===== src/rtl/status_flag_unit.sv =====
// Status flag register with masked software/ALU updates, a shadow save/restore
// stack and a trap state machine that auto-saves the flags on an enabled flag.
module status_flag_unit #(
    parameter int                NFLAGS      = 13,
    parameter int                DEPTH       = 4,
    parameter int                TRAP_BIT    = 12,
    parameter logic [NFLAGS-1:0] STICKY_MASK = 13'h0080
) (
    input  logic                         clk,
    input  logic                         rst_n,
    input  logic                         wr_en_i,
    input  logic [1:0]                   wr_op_i,
    input  logic [NFLAGS-1:0]            wr_data_i,
    input  logic [NFLAGS-1:0]            wr_mask_i,
    input  logic                         alu_upd_i,
    input  logic [NFLAGS-1:0]            alu_flags_i,
    input  logic [NFLAGS-1:0]            alu_mask_i,
    input  logic [NFLAGS-1:0]            trap_mask_i,
    input  logic                         push_i,
    input  logic                         pop_i,
    input  logic                         err_clr_i,
    output logic [NFLAGS-1:0]            flags_o,
    output logic                         trap_req_o,
    output logic                         in_trap_o,
    output logic [$clog2(DEPTH+1)-1:0]   depth_o,
    output logic                         stk_full_o,
    output logic                         stk_empty_o,
    output logic                         stk_err_o
);
    localparam int DW = $clog2(DEPTH + 1);
    localparam int PW = (DEPTH > 1) ? $clog2(DEPTH) : 1;
    localparam logic [NFLAGS-1:0] TRAP_ONEHOT = NFLAGS'(1) << TRAP_BIT;

    typedef enum logic {IDLE = 1'b0, IN_TRAP = 1'b1} state_t;

    state_t              state_q, state_d;
    logic [NFLAGS-1:0]   flags_q, flags_d;
    logic [NFLAGS-1:0]   alu_val, sw_val, sw_bits;
    logic [DW-1:0]       depth_q, depth_d;
    logic                trap_req_q;
    logic                stk_err_q, stk_err_d;
    logic [NFLAGS-1:0]   stack_q [DEPTH];
    logic [PW-1:0]       wr_idx, top_idx;
    logic                trap_entry, stk_full, stk_empty;
    logic                do_push, do_pop, stk_fault;

    assign stk_full  = (depth_q == DW'(DEPTH));
    assign stk_empty = (depth_q == '0);
    assign wr_idx    = PW'(depth_q);
    assign top_idx   = PW'(depth_q - DW'(1));

    // Stack arbitration: a trap entry takes the stack port and masks external push/pop.
    always_comb begin
        do_push   = 1'b0;
        do_pop    = 1'b0;
        stk_fault = 1'b0;
        if (trap_entry) begin
            do_push   = !stk_full;
            stk_fault = stk_full;
        end else if (push_i && !pop_i) begin
            do_push   = !stk_full;
            stk_fault = stk_full;
        end else if (pop_i && !push_i) begin
            do_pop    = !stk_empty;
            stk_fault = stk_empty;
        end
    end

    always_comb begin
        alu_val = flags_q;
        if (alu_upd_i) begin
            alu_val = (flags_q & ~alu_mask_i)
                    | (alu_mask_i & (alu_flags_i | (flags_q & STICKY_MASK)));
        end
        sw_bits = wr_data_i & wr_mask_i;
        sw_val  = alu_val;
        if (wr_en_i) begin
            case (wr_op_i)
                2'b00:   sw_val = (alu_val & ~wr_mask_i) | sw_bits;
                2'b01:   sw_val = alu_val ^ sw_bits;
                2'b10:   sw_val = alu_val | sw_bits;
                default: sw_val = alu_val & ~sw_bits;
            endcase
        end
        flags_d = do_pop ? stack_q[top_idx] : sw_val;
        if (trap_entry) begin
            flags_d = flags_d | TRAP_ONEHOT;
        end
        depth_d = depth_q;
        if (do_push) begin
            depth_d = depth_q + DW'(1);
        end else if (do_pop) begin
            depth_d = depth_q - DW'(1);
        end
        stk_err_d = stk_fault | (stk_err_q & ~err_clr_i);
    end

    always_ff @(posedge clk or negedge rst_n) begin
        if (!rst_n) begin
            state_q    <= IDLE;
            flags_q    <= '0;
            depth_q    <= '0;
            trap_req_q <= 1'b0;
            stk_err_q  <= 1'b0;
        end else begin
            state_q    <= state_d;
            flags_q    <= flags_d;
            depth_q    <= depth_d;
            trap_req_q <= trap_entry;
            stk_err_q  <= stk_err_d;
        end
    end

    // Stack storage has no reset so it maps onto plain memory.
    always_ff @(posedge clk) begin
        if (do_push) begin
            stack_q[wr_idx] <= flags_q;
        end
    end

    always_comb begin
        state_d = state_q;
        case (state_q)
            IDLE:    if (trap_entry) state_d = IN_TRAP;
            IN_TRAP: if (!flags_q[TRAP_BIT]) state_d = IDLE;
            default: state_d = IDLE;
        endcase
    end

    always_comb begin
        trap_entry = (state_q == IDLE)
                   && (|(flags_q & trap_mask_i & ~TRAP_ONEHOT))
                   && !flags_q[TRAP_BIT];
        in_trap_o  = (state_q == IN_TRAP);
    end

    assign flags_o     = flags_q;
    assign trap_req_o  = trap_req_q;
    assign depth_o     = depth_q;
    assign stk_full_o  = stk_full;
    assign stk_empty_o = stk_empty;
    assign stk_err_o   = stk_err_q;
endmodule


===== config.mk =====
export PLATFORM = asap7
export DESIGN_NAME = status_flag_unit
export DESIGN_NICKNAME = d
export VERILOG_FILES = /design/src/rtl/status_flag_unit.sv
export SDC_FILE = /design/constraint.sdc
export NUM_CORES = 1
export LEC_CHECK = 0
export BUFFER_PORTS_ARGS = -buffer_cell BUFx4_ASAP7_75t_R
export CORE_MARGIN = 1
export CORE_UTILIZATION = 40
export CORNER = WC
export DETAILED_ROUTE_END_ITERATION = 12
export HOLD_SLACK_MARGIN = 12.0
export MAX_ROUTING_LAYER = M5
export PLACE_DENSITY = 0.65
export SETUP_SLACK_MARGIN = 15.0
export SKIP_LAST_GASP = 1
export SLEW_MARGIN = 20
export SYNTH_ARGS = -nofsm -noshare
export SYNTH_HDL_FRONTEND = slang
export SYNTH_SLANG_ARGS = --single-unit
export TNS_END_PERCENT = 20

===== constraint.sdc =====
# times in ps, capacitances in fF
create_clock -name clk -period 1020 [get_ports clk]
set_input_delay 51 -clock clk [delete_from_list [all_inputs] [get_ports clk]]
set_output_delay 51 -clock clk [all_outputs]
set_load 10 [all_outputs]

==> metrics.md, run 1 <==
| Metric | Value |
|---|---|
| Outcome | `complete, no violations` |
| #FFs+latches synth | `71` |
| Initial standard-cell utilization of the core | `0.411` |
| Number of diodes | `0` |
| Time the worst path needs with I/O delays and setup | `681 ps` |
| Die Y-Extent | `14.7 um` |
| Warning count from the yosys run | `1` |
| Delay-heaviest family, CP | `simple AND/OR/NAND/NOR gates` |
| Top fanout value on the critical path | `20` |
| Library cell used as clock root buffer | `BUFx4_ASAP7_75t_R` |
| Via count of the first global-routing pass | `4730` |
| Critical path's slowest cell | `DFFASRHQNx1_ASAP7_75t_R` |
| Setup Total Neg Slack | `0 ps` |
| Number of search-and-repair iterations in the first detailed-routing pass | `3` |
| Leakage power total | `818 nW` |
| Number of buffers added on ports | `93` |
| Number of nets still failing antenna checks after routing | `0` |
| Slack of the worst reg-to-reg path | `339 ps` |
| Die Width | `14.7 um` |
| Post-CTS clock slew at the launch and capture registers of the worst setup and hold paths | `35 ps` |
| Sum of buffers and inverters on the critical path | `2` |
| Core region area | `157 um2` |
| Proportion of layout cells with a drive suffix above 1 | `0.371` |
| Setup-violating endpoint count in the final report | `0` |
| FF-to-FF Start | `depth_o[1]$_DFFE_PN0P_` |
| Synth cell types | `33` |
| Starting DRT DRC Count | `83` |
| Overall Global Routing Usage | `0.117` |
| H-tree Lvls | `3` |
| Top-level I/O count | `95` |
| Number of filler instances in the final layout | `791` |
| Detailed-route vias per instance | `7.16` |
| Delay of the slowest cell on the worst path | `188 ps` |
| Setup Skew | `6.72 ps` |
| Later-pin clock latency in the skew report | `91 ps` |
| Routed len/inst | `2.20 um` |
| Post-synthesis sequential area ratio | `0.347` |
| Worst Reg2Reg Path Length in Cells | `6` |
| Worst Slack Setup Final | `339 ps` |
| Reg2Reg Capture Point | `flags_o[9]$_DFF_PN0_` |
| Synth-to-layout area growth | `19.1%` |
| Critical Path RT | `1081 ps` |
| Global-route wire length before repair | `2.42 mm` |
| Clk sinks | `71` |
| Area of the die | `216 um2` |
| DR vias | `5040` |
| Ordered list of cells on the worst path | `AND3x1 -> BUFx2 -> INVx1 -> AND3x1 -> NAND2x1 -> AO31x2` |
| Number of max-cap violations | `0` |
| Synth Flop Type | `DFFHQNx1_ASAP7_75t_R` |
| Tightest Hold Check Type | `primary input to async pin` |
| Worst slack after detailed placement | `351 ps` |
| RSZ-0062 raised after global routing | `false` |
| Synthesized netlist cell count | `516` |
| Final Max Tran Viols | `0` |
| Pin count of the biggest net entering global routing | `58` |
| Total number of nets in the final design | `681` |
| Pwr/cell area | `5980 mW/mm2` |
| Inserted Clock Buffers | `9` |
| Remaining global-route overflow | `0` |
| Finished Core Util | `0.489` |
| CTS tree | `done` |
| Start-to-end type of the worst setup path | `flip-flop to flip-flop` |
| Per-instance average area after synthesis | `0.125 um2` |
| Final-report hold violation count | `0` |
| Netlist Area Pre-Place | `64.5 um2` |
| Gpl congestion | `0.610` |
| Number of remaining DRC errors | `0` |
| Async set-or-reset flop fraction in the synthesized netlist | `0.268` |
| Share of the cycle needed by the critical path after routing | `0.668` |
| Achievable clock frequency | `1470 MHz` |
| # rows | `46` |
| Actual transition at the worst max-transition pin | `236 ps` |
| Category of the worst setup path capture point | `flip-flop` |
| Overall routed net length | `1.55 mm` |
| Data arrival time at the worst-slack endpoint | `742 ps` |
| Largest vdd supply drop | `1340 uV` |
| Clk buf depth | `2` |
| Cell mode on critical path | `AND3x1_ASAP7_75t_R` |
| Estimated wirelength of the detail-placed design | `1.11 mm` |
| Relative slew margins | `0.262` |
| Worst setup SP type | `flip-flop` |
[final cells by class]
| class | count | area [um2] | area share |
|---|---|---|---|
| multi-input combinational | 342 | 35.6 | 0.464 |
| inverter | 63 | 2.96 | 0.0386 |
| tap | 92 | 2.68 | 0.0349 |
| tie | 19 | 0.831 | 0.0108 |
| timing repair buffer | 101 | 10.1 | 0.132 |
| sequential | 71 | 22.4 | 0.291 |
| clock buffer | 16 | 2.16 | 0.0281 |
[layout by cell type, fill, tap and decap left out, types with 3 or more instances in the layout]
| cell | synthesis | routed |
|---|---|---|
| NOR2x1_ASAP7_75t_R | 9 | 9 |
| DFFASRHQNx1_ASAP7_75t_R | 19 | 19 |
| TIEHIx1_ASAP7_75t_R | 1 | 19 |
| OAI21x1_ASAP7_75t_R | 12 | 12 |
| BUFx2_ASAP7_75t_R | 32 | 8 |
| AO31x2_ASAP7_75t_R | 4 | 4 |
| OA211x2_ASAP7_75t_R | 40 | 40 |
| BUFx4_ASAP7_75t_R | 0 | 102 |
| AO22x1_ASAP7_75t_R | 8 | 8 |
| DFFHQNx1_ASAP7_75t_R | 52 | 52 |
| NAND2x1_ASAP7_75t_R | 45 | 45 |
| NAND3x1_ASAP7_75t_R | 6 | 6 |
| OR4x1_ASAP7_75t_R | 3 | 3 |
| BUFx10_ASAP7_75t_R | 0 | 4 |
| INVx1_ASAP7_75t_R | 51 | 51 |
| AND4x1_ASAP7_75t_R | 17 | 17 |
| AO21x1_ASAP7_75t_R | 44 | 44 |
| INVx2_ASAP7_75t_R | 10 | 10 |
| OA21x2_ASAP7_75t_R | 31 | 31 |
| AOI211x1_ASAP7_75t_R | 3 | 3 |
| AND3x1_ASAP7_75t_R | 40 | 40 |
| AOI21x1_ASAP7_75t_R | 35 | 35 |
| OR3x1_ASAP7_75t_R | 16 | 16 |
| AND2x2_ASAP7_75t_R | 17 | 17 |
[kinds of logic (layout without fill, tap and decap cells)]
family	Yosys count	in the layout	share of synthesized area
other	1	19	0.000678
buffers and inverters	102	180	0.0997
and+or+nand+nor	157	157	0.228
AOI/OAI and AO/OA	183	183	0.319
xor gates and xnor gates	2	2	0.00543
DFF	71	71	0.347
[per-layer routing]
metal	vias up	global-route usage	wire [um]
M1	1958	-	-
M7	-	-	0
M3	315	0.175	743
M4	40	0.0300	166
M5	0	0.0256	44
M6	0	-	0
M2	2727	0.208	594
[registers in the layout, indices dropped and copies added (netlist names)]
register / flops
stack_q: 52
trap_req_o: 1
stk_err_o: 1
in_trap_o: 1
flags_o: 13
depth_o: 3
[worst register-to-register path, stage delays in order, from the launching register on]
cell and delay (ps):
DFFASRHQNx1_ASAP7_75t_R 188, AND3x1_ASAP7_75t_R 75, BUFx2_ASAP7_75t_R 71, INVx1_ASAP7_75t_R 26, AND3x1_ASAP7_75t_R 87, NAND2x1_ASAP7_75t_R 138, AO31x2_ASAP7_75t_R 66
[stage by stage]
step                      cells  hold slack, ps  cell area [um2]  power (mW)
after floorplan             534            22.8             65.3       0.371
after global placement      685            71.8             74.4       0.405
after detailed placement    685            71.7             74.4       0.408
after CTS                   704            28.7             76.8       0.459
after global routing        704            25.4             76.8       0.474
final                       704            28.1             76.8       0.459
[what timing repair did]
| action | CTS | global route |
|---|---|---|
| setup buffers | 0 | 0 |
| hold buffers | 3 | 0 |
| endpoints found under the hold margin | 20 | 0 |
| gates resized for setup | 0 | 0 |
[power by group]
part	switching, mW	internal (mW)
combinational	0.144	0.111
sequential	0.0255	0.125
clock	0.0220	0.0311
total	0.191	0.267
[cells in the mapped netlist, drive strengths merged (7+ instances only)]
master / number / area share
AND2: 17 / 0.023
AND3: 40 / 0.054
AND4: 17 / 0.027
AO21: 44 / 0.060
AO22: 8 / 0.016
AOI21: 35 / 0.063
BUF: 39 / 0.054
DFFASRHQN: 19 / 0.11
DFFHQN: 52 / 0.24
INV: 63 / 0.046
NAND2: 46 / 0.063
NAND3: 7 / 0.019
NOR2: 9 / 0.012
OA21: 31 / 0.049
OA211: 40 / 0.072
OAI21: 12 / 0.022
OR3: 16 / 0.022
[worst max path at each step]
stage / from / end / slack (ps) / depth (start not counted)
global placement: depth_o[1]$_DFFE_PN0P_ / flags_o[9]$_DFF_PN0_ / 355 / 6
CTS: depth_o[1]$_DFFE_PN0P_ / flags_o[9]$_DFF_PN0_ / 345 / 6
detailed placement: depth_o[1]$_DFFE_PN0P_ / flags_o[9]$_DFF_PN0_ / 351 / 6
floorplan: flags_o[8]$_DFF_PN0_ / stack_q[2][6]$_DFFE_PP_ / 535 / 8
global route: depth_o[1]$_DFFE_PN0P_ / flags_o[9]$_DFF_PN0_ / 325 / 6
finish: depth_o[1]$_DFFE_PN0P_ / flags_o[9]$_DFF_PN0_ / 339 / 6
Power figures use the tool's default switching activity.
==> run 2: changes to the inputs <==
--- a/config.mk
+++ b/config.mk
@@ -5,6 +5,7 @@
 export SDC_FILE = /design/constraint.sdc
 export NUM_CORES = 1
 export LEC_CHECK = 0
+export ABC_AREA = 1
 export BUFFER_PORTS_ARGS = -buffer_cell BUFx4_ASAP7_75t_R
 export CORE_MARGIN = 1
 export CORE_UTILIZATION = 40
==> constraint.sdc (replaced) <==
# times in ps, capacitances in fF
create_clock -name clk -period 710 [get_ports clk]
set_input_delay 35.5 -clock clk [delete_from_list [all_inputs] [get_ports clk]]
set_output_delay 35.5 -clock clk [all_outputs]
set_load 10 [all_outputs]
==> run 2 against run 1 <==
  * Count of clock-buffer cells in the layout shrank 2
  * Utilization is essentially flat
  * Sequential share of layout area shrank 2.2 points
  * Wire length grew 5.8%
  * Setup slack lost 210 ps
  * Maximum frequency grew 18%
==> metrics.md, run 2 <==
| Metric | Value |
|---|---|
| Outcome | `complete, no violations` |
| Critical path's slowest cell | `DFFASRHQNx1_ASAP7_75t_R` |
| Number of flip-flops in the largest register | `52` |
| Leakage power total | `849 nW` |
| Post-synthesis sequential area ratio | `0.322` |
| Setup Total Neg Slack | `0 ps` |
| RSZ-0062 raised after global routing | `false` |
| Detailed-route vias per instance | `6.62` |
| Pwr/cell area | `8070 mW/mm2` |
| Remaining global-route overflow | `0` |
| Total number of nets in the final design | `766` |
| Async set-or-reset flop fraction in the synthesized netlist | `0.268` |
| Final-report hold violation count | `0` |
| Total area of sequential cells | `22.4 um2` |
| Clk buf depth | `2` |
| Synth Flop Type | `DFFHQNx1_ASAP7_75t_R` |
| Gpl congestion | `0.623` |
| Largest cells by area after synthesis | `DFFHQNx1_ASAP7_75t_R, NAND2x1_ASAP7_75t_R, DFFASRHQNx1_ASAP7_75t_R` |
| Start-to-end type of the worst setup path | `flip-flop to flip-flop` |
| List of most frequent post-synthesis cells | `NAND2x1_ASAP7_75t_R, AO21x1_ASAP7_75t_R, DFFHQNx1_ASAP7_75t_R, INVx1_ASAP7_75t_R, OAI21x1_ASAP7_75t_R` |
| Estimated wirelength of the detail-placed design | `1.25 mm` |
| Sum of buffers and inverters on the critical path | `2` |
| Finished Core Util | `0.489` |
| Later-pin clock latency in the skew report | `91 ps` |
| Die Width | `15.2 um` |
| Routed len/inst | `2.07 um` |
| Setup Skew | `6.44 ps` |
| Tightest Hold Check Type | `primary input to flip-flop` |
| Multi-input gate area | `41.7 um2` |
| Ordered list of cells on the worst path | `INVx3 -> NAND2x2 -> NAND2x1 -> NOR2x1 -> NAND2x1 -> OAI21x1 -> NAND2x2 -> BUFx2 -> AO21x1 -> NAND2x1` |
| Number of filler instances in the final layout | `956` |
| Synth cell types | `31` |
| Die Y-Extent | `15.2 um` |
| Share of the cycle needed by the critical path after routing | `0.814` |
| # rows | `48` |
| Actual transition at the worst max-transition pin | `176 ps` |
| Delay of the slowest cell on the worst path | `113 ps` |
| Delay-heaviest family, CP | `simple AND/OR/NAND/NOR gates` |
| Overall routed net length | `1.64 mm` |
| Number of remaining DRC errors | `0` |
| Per-instance average area after synthesis | `0.119 um2` |
| Critical Path RT | `779 ps` |
| Synthesized netlist cell count | `584` |
| Inserted Clock Buffers | `9` |
| Number of buffers added on ports | `93` |
| Pin count of the biggest net entering global routing | `25` |
| Number of max-cap violations | `0` |
| Top library cells by usage in the layout, fill and taps aside | `NAND2x1_ASAP7_75t_R, BUFx4_ASAP7_75t_R, AO21x1_ASAP7_75t_R` |
| H-tree Lvls | `3` |
| Top fanout value on the critical path | `24` |
| Top-level I/O count | `95` |
| Category of the worst setup path capture point | `flip-flop` |
| Largest vdd supply drop | `2090 uV` |
| Number of diodes | `0` |
| Number of nets still failing antenna checks after routing | `0` |
| Synth-to-layout area growth | `19.7%` |
| Time the worst path needs with I/O delays and setup | `578 ps` |
| Starting DRT DRC Count | `80` |
| #FFs+latches synth | `71` |
| Setup-violating endpoint count in the final report | `0` |
| DR vias | `5252` |
| Dominant cell by count in the synthesized netlist | `NAND2x1_ASAP7_75t_R` |
| Register with the most flip-flops | `stack_q` |
| Overall Global Routing Usage | `0.115` |
| Worst setup SP type | `flip-flop` |
| Relative slew margins | `0.451` |
| Data arrival time at the worst-slack endpoint | `647 ps` |
| Warning count from the yosys run | `1` |
| Total power after layout | `0.671 mW` |
| Proportion of layout cells with a drive suffix above 1 | `0.287` |
| Number of search-and-repair iterations in the first detailed-routing pass | `4` |
| Leading area contributor after synthesis | `DFFHQNx1_ASAP7_75t_R` |
| Final Max Tran Viols | `0` |
| Global-route wire length before repair | `2.59 mm` |
| Cell mode on critical path | `NAND2x1_ASAP7_75t_R` |
| Library cell used as clock root buffer | `BUFx4_ASAP7_75t_R` |
| Number of instances resized during post-cts repair | `0` |
| Post-CTS clock slew at the launch and capture registers of the worst setup and hold paths | `35 ps` |
| Initial standard-cell utilization of the core | `0.408` |
| Achievable clock frequency | `1730 MHz` |
| CTS tree | `done` |
| Core region area | `170 um2` |
| Area of the die | `230 um2` |
| Clk sinks | `71` |
| Via count of the first global-routing pass | `5127` |
| Netlist Area Pre-Place | `69.5 um2` |
| Leading cell type in the layout, fill and taps excluded | `NAND2x1_ASAP7_75t_R` |
| Synth top area share | `0.218` |
-- run 2: cell count changes after synthesis, moves of 9 or more --
cell | before | now
AO21x1_ASAP7_75t_R | 44 | 71
OA22x2_ASAP7_75t_R | 0 | 17
AOI21x1_ASAP7_75t_R | 35 | 9
BUFx2_ASAP7_75t_R | 32 | 19
NOR2x1_ASAP7_75t_R | 9 | 22
NAND2x1_ASAP7_75t_R | 45 | 173
AND4x1_ASAP7_75t_R | 17 | 0
AOI22x1_ASAP7_75t_R | 0 | 9
OA21x2_ASAP7_75t_R | 31 | 20
OR3x1_ASAP7_75t_R | 16 | 5
AND3x1_ASAP7_75t_R | 40 | 14
OA211x2_ASAP7_75t_R | 40 | 4
OAI21x1_ASAP7_75t_R | 12 | 39
-- run 2: final timing paths --
check,from,endpoint,slack (ps),depth (start not counted)
max in group asynchronous,rst_n,flags_o[7]$_DFF_PN0_,640,4
max,flags_o[7]$_DFF_PN0_,stack_q[1][4]$_DFFE_PP_,132,10
min reg2reg,stack_q[1][10]$_DFFE_PP_,stack_q[1][10]$_DFFE_PP_,96,2
min,wr_mask_i[6],flags_o[6]$_DFF_PN0_,25,5
min in group asynchronous,rst_n,trap_req_o$_DFF_PN0_,30,4
max reg2reg,flags_o[7]$_DFF_PN0_,stack_q[1][4]$_DFFE_PP_,132,10
-- run 2: per-layer routing --
layer  vias to the layer above  part of all wire  track usage  wire length [um]
M1                        2104                 -            -                 -
M2                        2829              0.41        0.210               674
M3                         277              0.48        0.179               789
M4                          42             0.082       0.0155               135
M5                           0             0.023       0.0223                38
M6                           0                 0            -                 0
M7                           -                 0            -                 0
-- run 2: kinds of logic after synthesis --
family                    after synthesis  share of synthesized area
AOI/OAI and AO/OA                     177                      0.277
and+or+nand+nor                       243                      0.318
other                                   1                   0.000630
DFF                                    71                      0.322
buffers and inverters                  90                     0.0775
xor gates and xnor gates                2                    0.00462
-- run 2: repair_timing --
item                                   CTS  global route
hold buffers                             6             0
setup buffers                            0             0
endpoints found under the hold margin   20             0
-- run 2: layout make-up --
type | count | share of cell area
Sequential cell | 71 | 0.269
Clock inverter | 2 | 0.00140
Tap cell | 96 | 0.0337
Timing Repair Buffer | 109 | 0.130
Inverter | 60 | 0.0347
Multi-Input combinational cell | 422 | 0.501
Clock buffer | 14 | 0.0207
Tie cell | 19 | 0.00999
-- run 2: power by group --
| group | switching, mW | internal [mW] |
|---|---|---|
| clock network | 0.0316 | 0.0353 |
| registers | 0.0333 | 0.177 |
| logic | 0.235 | 0.158 |
-- run 2: worst min-delay path, stage by stage --
cell and delay (ps):
BUFx4_ASAP7_75t_R 29, AOI22x1_ASAP7_75t_R 15, OAI21x1_ASAP7_75t_R 19, OAI21x1_ASAP7_75t_R 15
AO21x1_ASAP7_75t_R 30
-- run 2: stage by stage --
stage / setup slack, ps / cells / hold slack (ps) / cell area (um2)
CTS: 131 / 793 / 23.0 / 83.2
floorplan: 139 / 602 / 7.25 / 70.2
detailed placement: 135 / 771 / 53.5 / 80.9
finish: 132 / 793 / 25.4 / 83.2
global route: 106 / 793 / 23.2 / 83.2
global placement: 139 / 769 / 52.9 / 80.6
==> run 3: changes to the inputs <==
--- a/config.mk
+++ b/config.mk
@@ -13,7 +13,7 @@
 export DETAILED_ROUTE_END_ITERATION = 12
 export HOLD_SLACK_MARGIN = 12.0
 export MAX_ROUTING_LAYER = M5
-export PLACE_DENSITY = 0.65
+export PLACE_DENSITY = 0.67
 export SETUP_SLACK_MARGIN = 15.0
 export SKIP_LAST_GASP = 1
 export SLEW_MARGIN = 20
==> constraint.sdc (replaced) <==
# times in ps, capacitances in fF
create_clock -name clk -period 495 [get_ports clk]
set_input_delay 24.75 -clock clk [delete_from_list [all_inputs] [get_ports clk]]
set_output_delay 24.75 -clock clk [all_outputs]
set_load 10 [all_outputs]
==> run 3 against run 2 <==
  * Count of clock-buffer cells in the layout down 3
  * Final area is 2.3% higher
  * Via count increased by 4.6%
  * Sequential share of layout area is 0.61 points lower
  * Clock power grew 55%
  * Sequential power is 41% higher
  * Global-route usage rose by 0.23 points
  * Setup slack worse by 110 ps
  * Critical path type unchanged
  * Largest cell class unchanged
==> metrics.md, run 3 (synthesized netlist as in run 2, its figures left out) <==
| Metric | Value |
|---|---|
| Number of buffers added on ports | `93` |
| Estimated wirelength of the detail-placed design | `1.28 mm` |
| Data arrival time at the worst-slack endpoint | `534 ps` |
| Later-pin clock latency in the skew report | `93 ps` |
| Overall routed net length | `1.68 mm` |
| Clk buf depth | `2` |
| Category of the worst setup path capture point | `flip-flop` |
| Detailed-route vias per instance | `6.75` |
| Initial standard-cell utilization of the core | `0.408` |
| Setup Total Neg Slack | `0 ps` |
| Die Width | `15.2 um` |
| Largest vdd supply drop | `2650 uV` |
| Proportion of layout cells with a drive suffix above 1 | `0.313` |
| Setup Skew | `6.43 ps` |
| Clk sinks | `71` |
| CTS tree | `done` |
| Highest metal layer with signal wires | `M5` |
| RSZ-0062 raised after global routing | `true` |
| Inserted Clock Buffers | `9` |
| Final Max Tran Viols | `0` |
| Number of remaining DRC errors | `0` |
| Number of search-and-repair iterations in the first detailed-routing pass | `4` |
| Overall Global Routing Usage | `0.117` |
| Time the worst path needs with I/O delays and setup | `468 ps` |
| Pin count of the biggest net entering global routing | `39` |
| Start-to-end type of the worst setup path | `flip-flop to flip-flop` |
| Number of nets still failing antenna checks after routing | `0` |
| Routed len/inst | `2.07 um` |
| Post-route standard cell area excluding fillers | `85.1 um2` |
| Setup-violating endpoint count in the final report | `0` |
| Via count of the first global-routing pass | `5120` |
| Tightest Hold Check Type | `primary input to flip-flop` |
| Share of the cycle needed by the critical path after routing | `0.946` |
| M4 Routed Length | `160 um` |
| Top-level I/O count | `95` |
| Top fanout value on the critical path | `9` |
| Starting DRT DRC Count | `84` |
| Total number of nets in the final design | `787` |
| Worst setup SP type | `flip-flop` |
| Top library cells by usage in the layout, fill and taps aside | `NAND2x1_ASAP7_75t_R, BUFx4_ASAP7_75t_R, AO21x1_ASAP7_75t_R` |
| Core region area | `170 um2` |
| Area of the die | `230 um2` |
| Number of filler instances in the final layout | `879` |
| Critical path's slowest cell | `DFFASRHQNx1_ASAP7_75t_R` |
| Total cell area at the placement stage | `82.1 um2` |
| Critical Path RT | `561 ps` |
| Library cell used as clock root buffer | `BUFx4_ASAP7_75t_R` |
| Synth-to-layout area growth | `22.5%` |
| Global-route wire length before repair | `2.61 mm` |
| Number of diodes | `0` |
| Leading cell type in the layout, fill and taps excluded | `NAND2x1_ASAP7_75t_R` |
| Cell mode on critical path | `NAND2x1_ASAP7_75t_R` |
| Post-CTS clock slew at the launch and capture registers of the worst setup and hold paths | `37 ps` |
| Delay of the slowest cell on the worst path | `108 ps` |
| Register with the most flip-flops | `stack_q` |
| Die Y-Extent | `15.2 um` |
| Worst Slack Setup Final | `26.9 ps` |
| Ordered list of cells on the worst path | `INVx4 -> NAND2x2 -> NAND2x1 -> NOR2x1 -> NAND2x1 -> OAI21x1 -> BUFx2 -> NAND2x1 -> INVx1 -> NOR2x1 -> XOR2x2` |
| Number of flip-flops in the largest register | `52` |
| M2 layer wirelength in the final routing | `694 um` |
| Relative slew margins | `0.491` |
| DR vias | `5493` |
| Actual transition at the worst max-transition pin | `163 ps` |
| Gpl congestion | `0.637` |
| Number of max-cap violations | `0` |
| H-tree Lvls | `3` |
| # rows | `48` |
| Achievable clock frequency | `2140 MHz` |
| M3 wire length | `787 um` |
| Worst slack after detailed placement | `18.8 ps` |
| Leakage power total | `881 nW` |
| Pwr/cell area | `11700 mW/mm2` |
| Outcome | `complete, no violations` |
| Final-report hold violation count | `0` |
| Remaining global-route overflow | `0` |
| Finished Core Util | `0.500` |
| Total power after layout | `0.999 mW` |
==> run 3: cell count changes in the layout (fill, tap and decap cells not counted), sizes merged <==
cell,change
INV,+3
BUF,+18
==> run 3: path summary, 6_finish.rpt <==
path / cells past startpoint / slack, ps / to / startpoint
hold / removal: 5 / 15 / flags_o[5]$_DFF_PN0_ / wr_mask_i[5]
max in group asynchronous: 4 / 436 / flags_o[3]$_DFF_PN0_ / rst_n
setup / recovery: 11 / 27 / depth_o[0]$_DFFE_PN0P_ / flags_o[7]$_DFF_PN0_
setup reg to reg: 11 / 27 / depth_o[0]$_DFFE_PN0P_ / flags_o[7]$_DFF_PN0_
min in group asynchronous: 4 / 18 / trap_req_o$_DFF_PN0_ / rst_n
hold reg to reg: 2 / 93 / stack_q[2][3]$_DFFE_PP_ / stack_q[2][3]$_DFFE_PP_
==> run 3: final cells by class <==
class	count	area, um2	area share
inverters	60	2.96	0.0348
multi-input cells	422	41.7	0.490
tie cells	19	0.831	0.00977
flip-flops and latches	71	22.4	0.263
well taps	96	2.80	0.0329
clock buffers	11	1.56	0.0183
clock inverters	5	0.452	0.00531
repair buffers	130	12.4	0.146
==> run 3: layer usage <==
layer	vias to the layer above	GRT usage
M1	2146	-
M2	2982	0.214
M3	323	0.178
M4	42	0.0247
M5	0	0.0187
M6	0	-
M7	-	-
==> run 3: critical path: cells and delay by family, from the launching register on <==
| family | cells | cell delay, ps |
|---|---|---|
| simple gates | 6 | 137 |
| buf+inv | 3 | 109 |
| flops | 1 | 108 |
| xor+xnor | 1 | 53 |
| compound gates | 1 | 32 |
==> run 3: power by group <==
group / total, mW / leakage (nW) / internal [mW] / switching [mW]
logic: 0.597 / 643 / 0.246 / 0.351
registers: 0.297 / 202 / 0.254 / 0.0431
clock network: 0.104 / 36.4 / 0.0525 / 0.0518
==> run 3: per-stage QoR <==
| stage | hold WS, ps | cells |
|---|---|---|
| floorplan | -3.50 | 602 |
| global placement | 40.9 | 786 |
| detailed placement | 41.7 | 786 |
| CTS | 13.3 | 810 |
| global route | 13.0 | 814 |
| finish | 14.9 | 814 |
==> run 3: what timing repair did <==
item                       in CTS  in global routing
hold endpoints to repair       21                  0
cloned                          0                  0
pin swaps                       0                  0
setup endpoints to repair       1                 41
hold buffers                    7                  0
resized for setup               0                  1
setup buffers                   1                  4
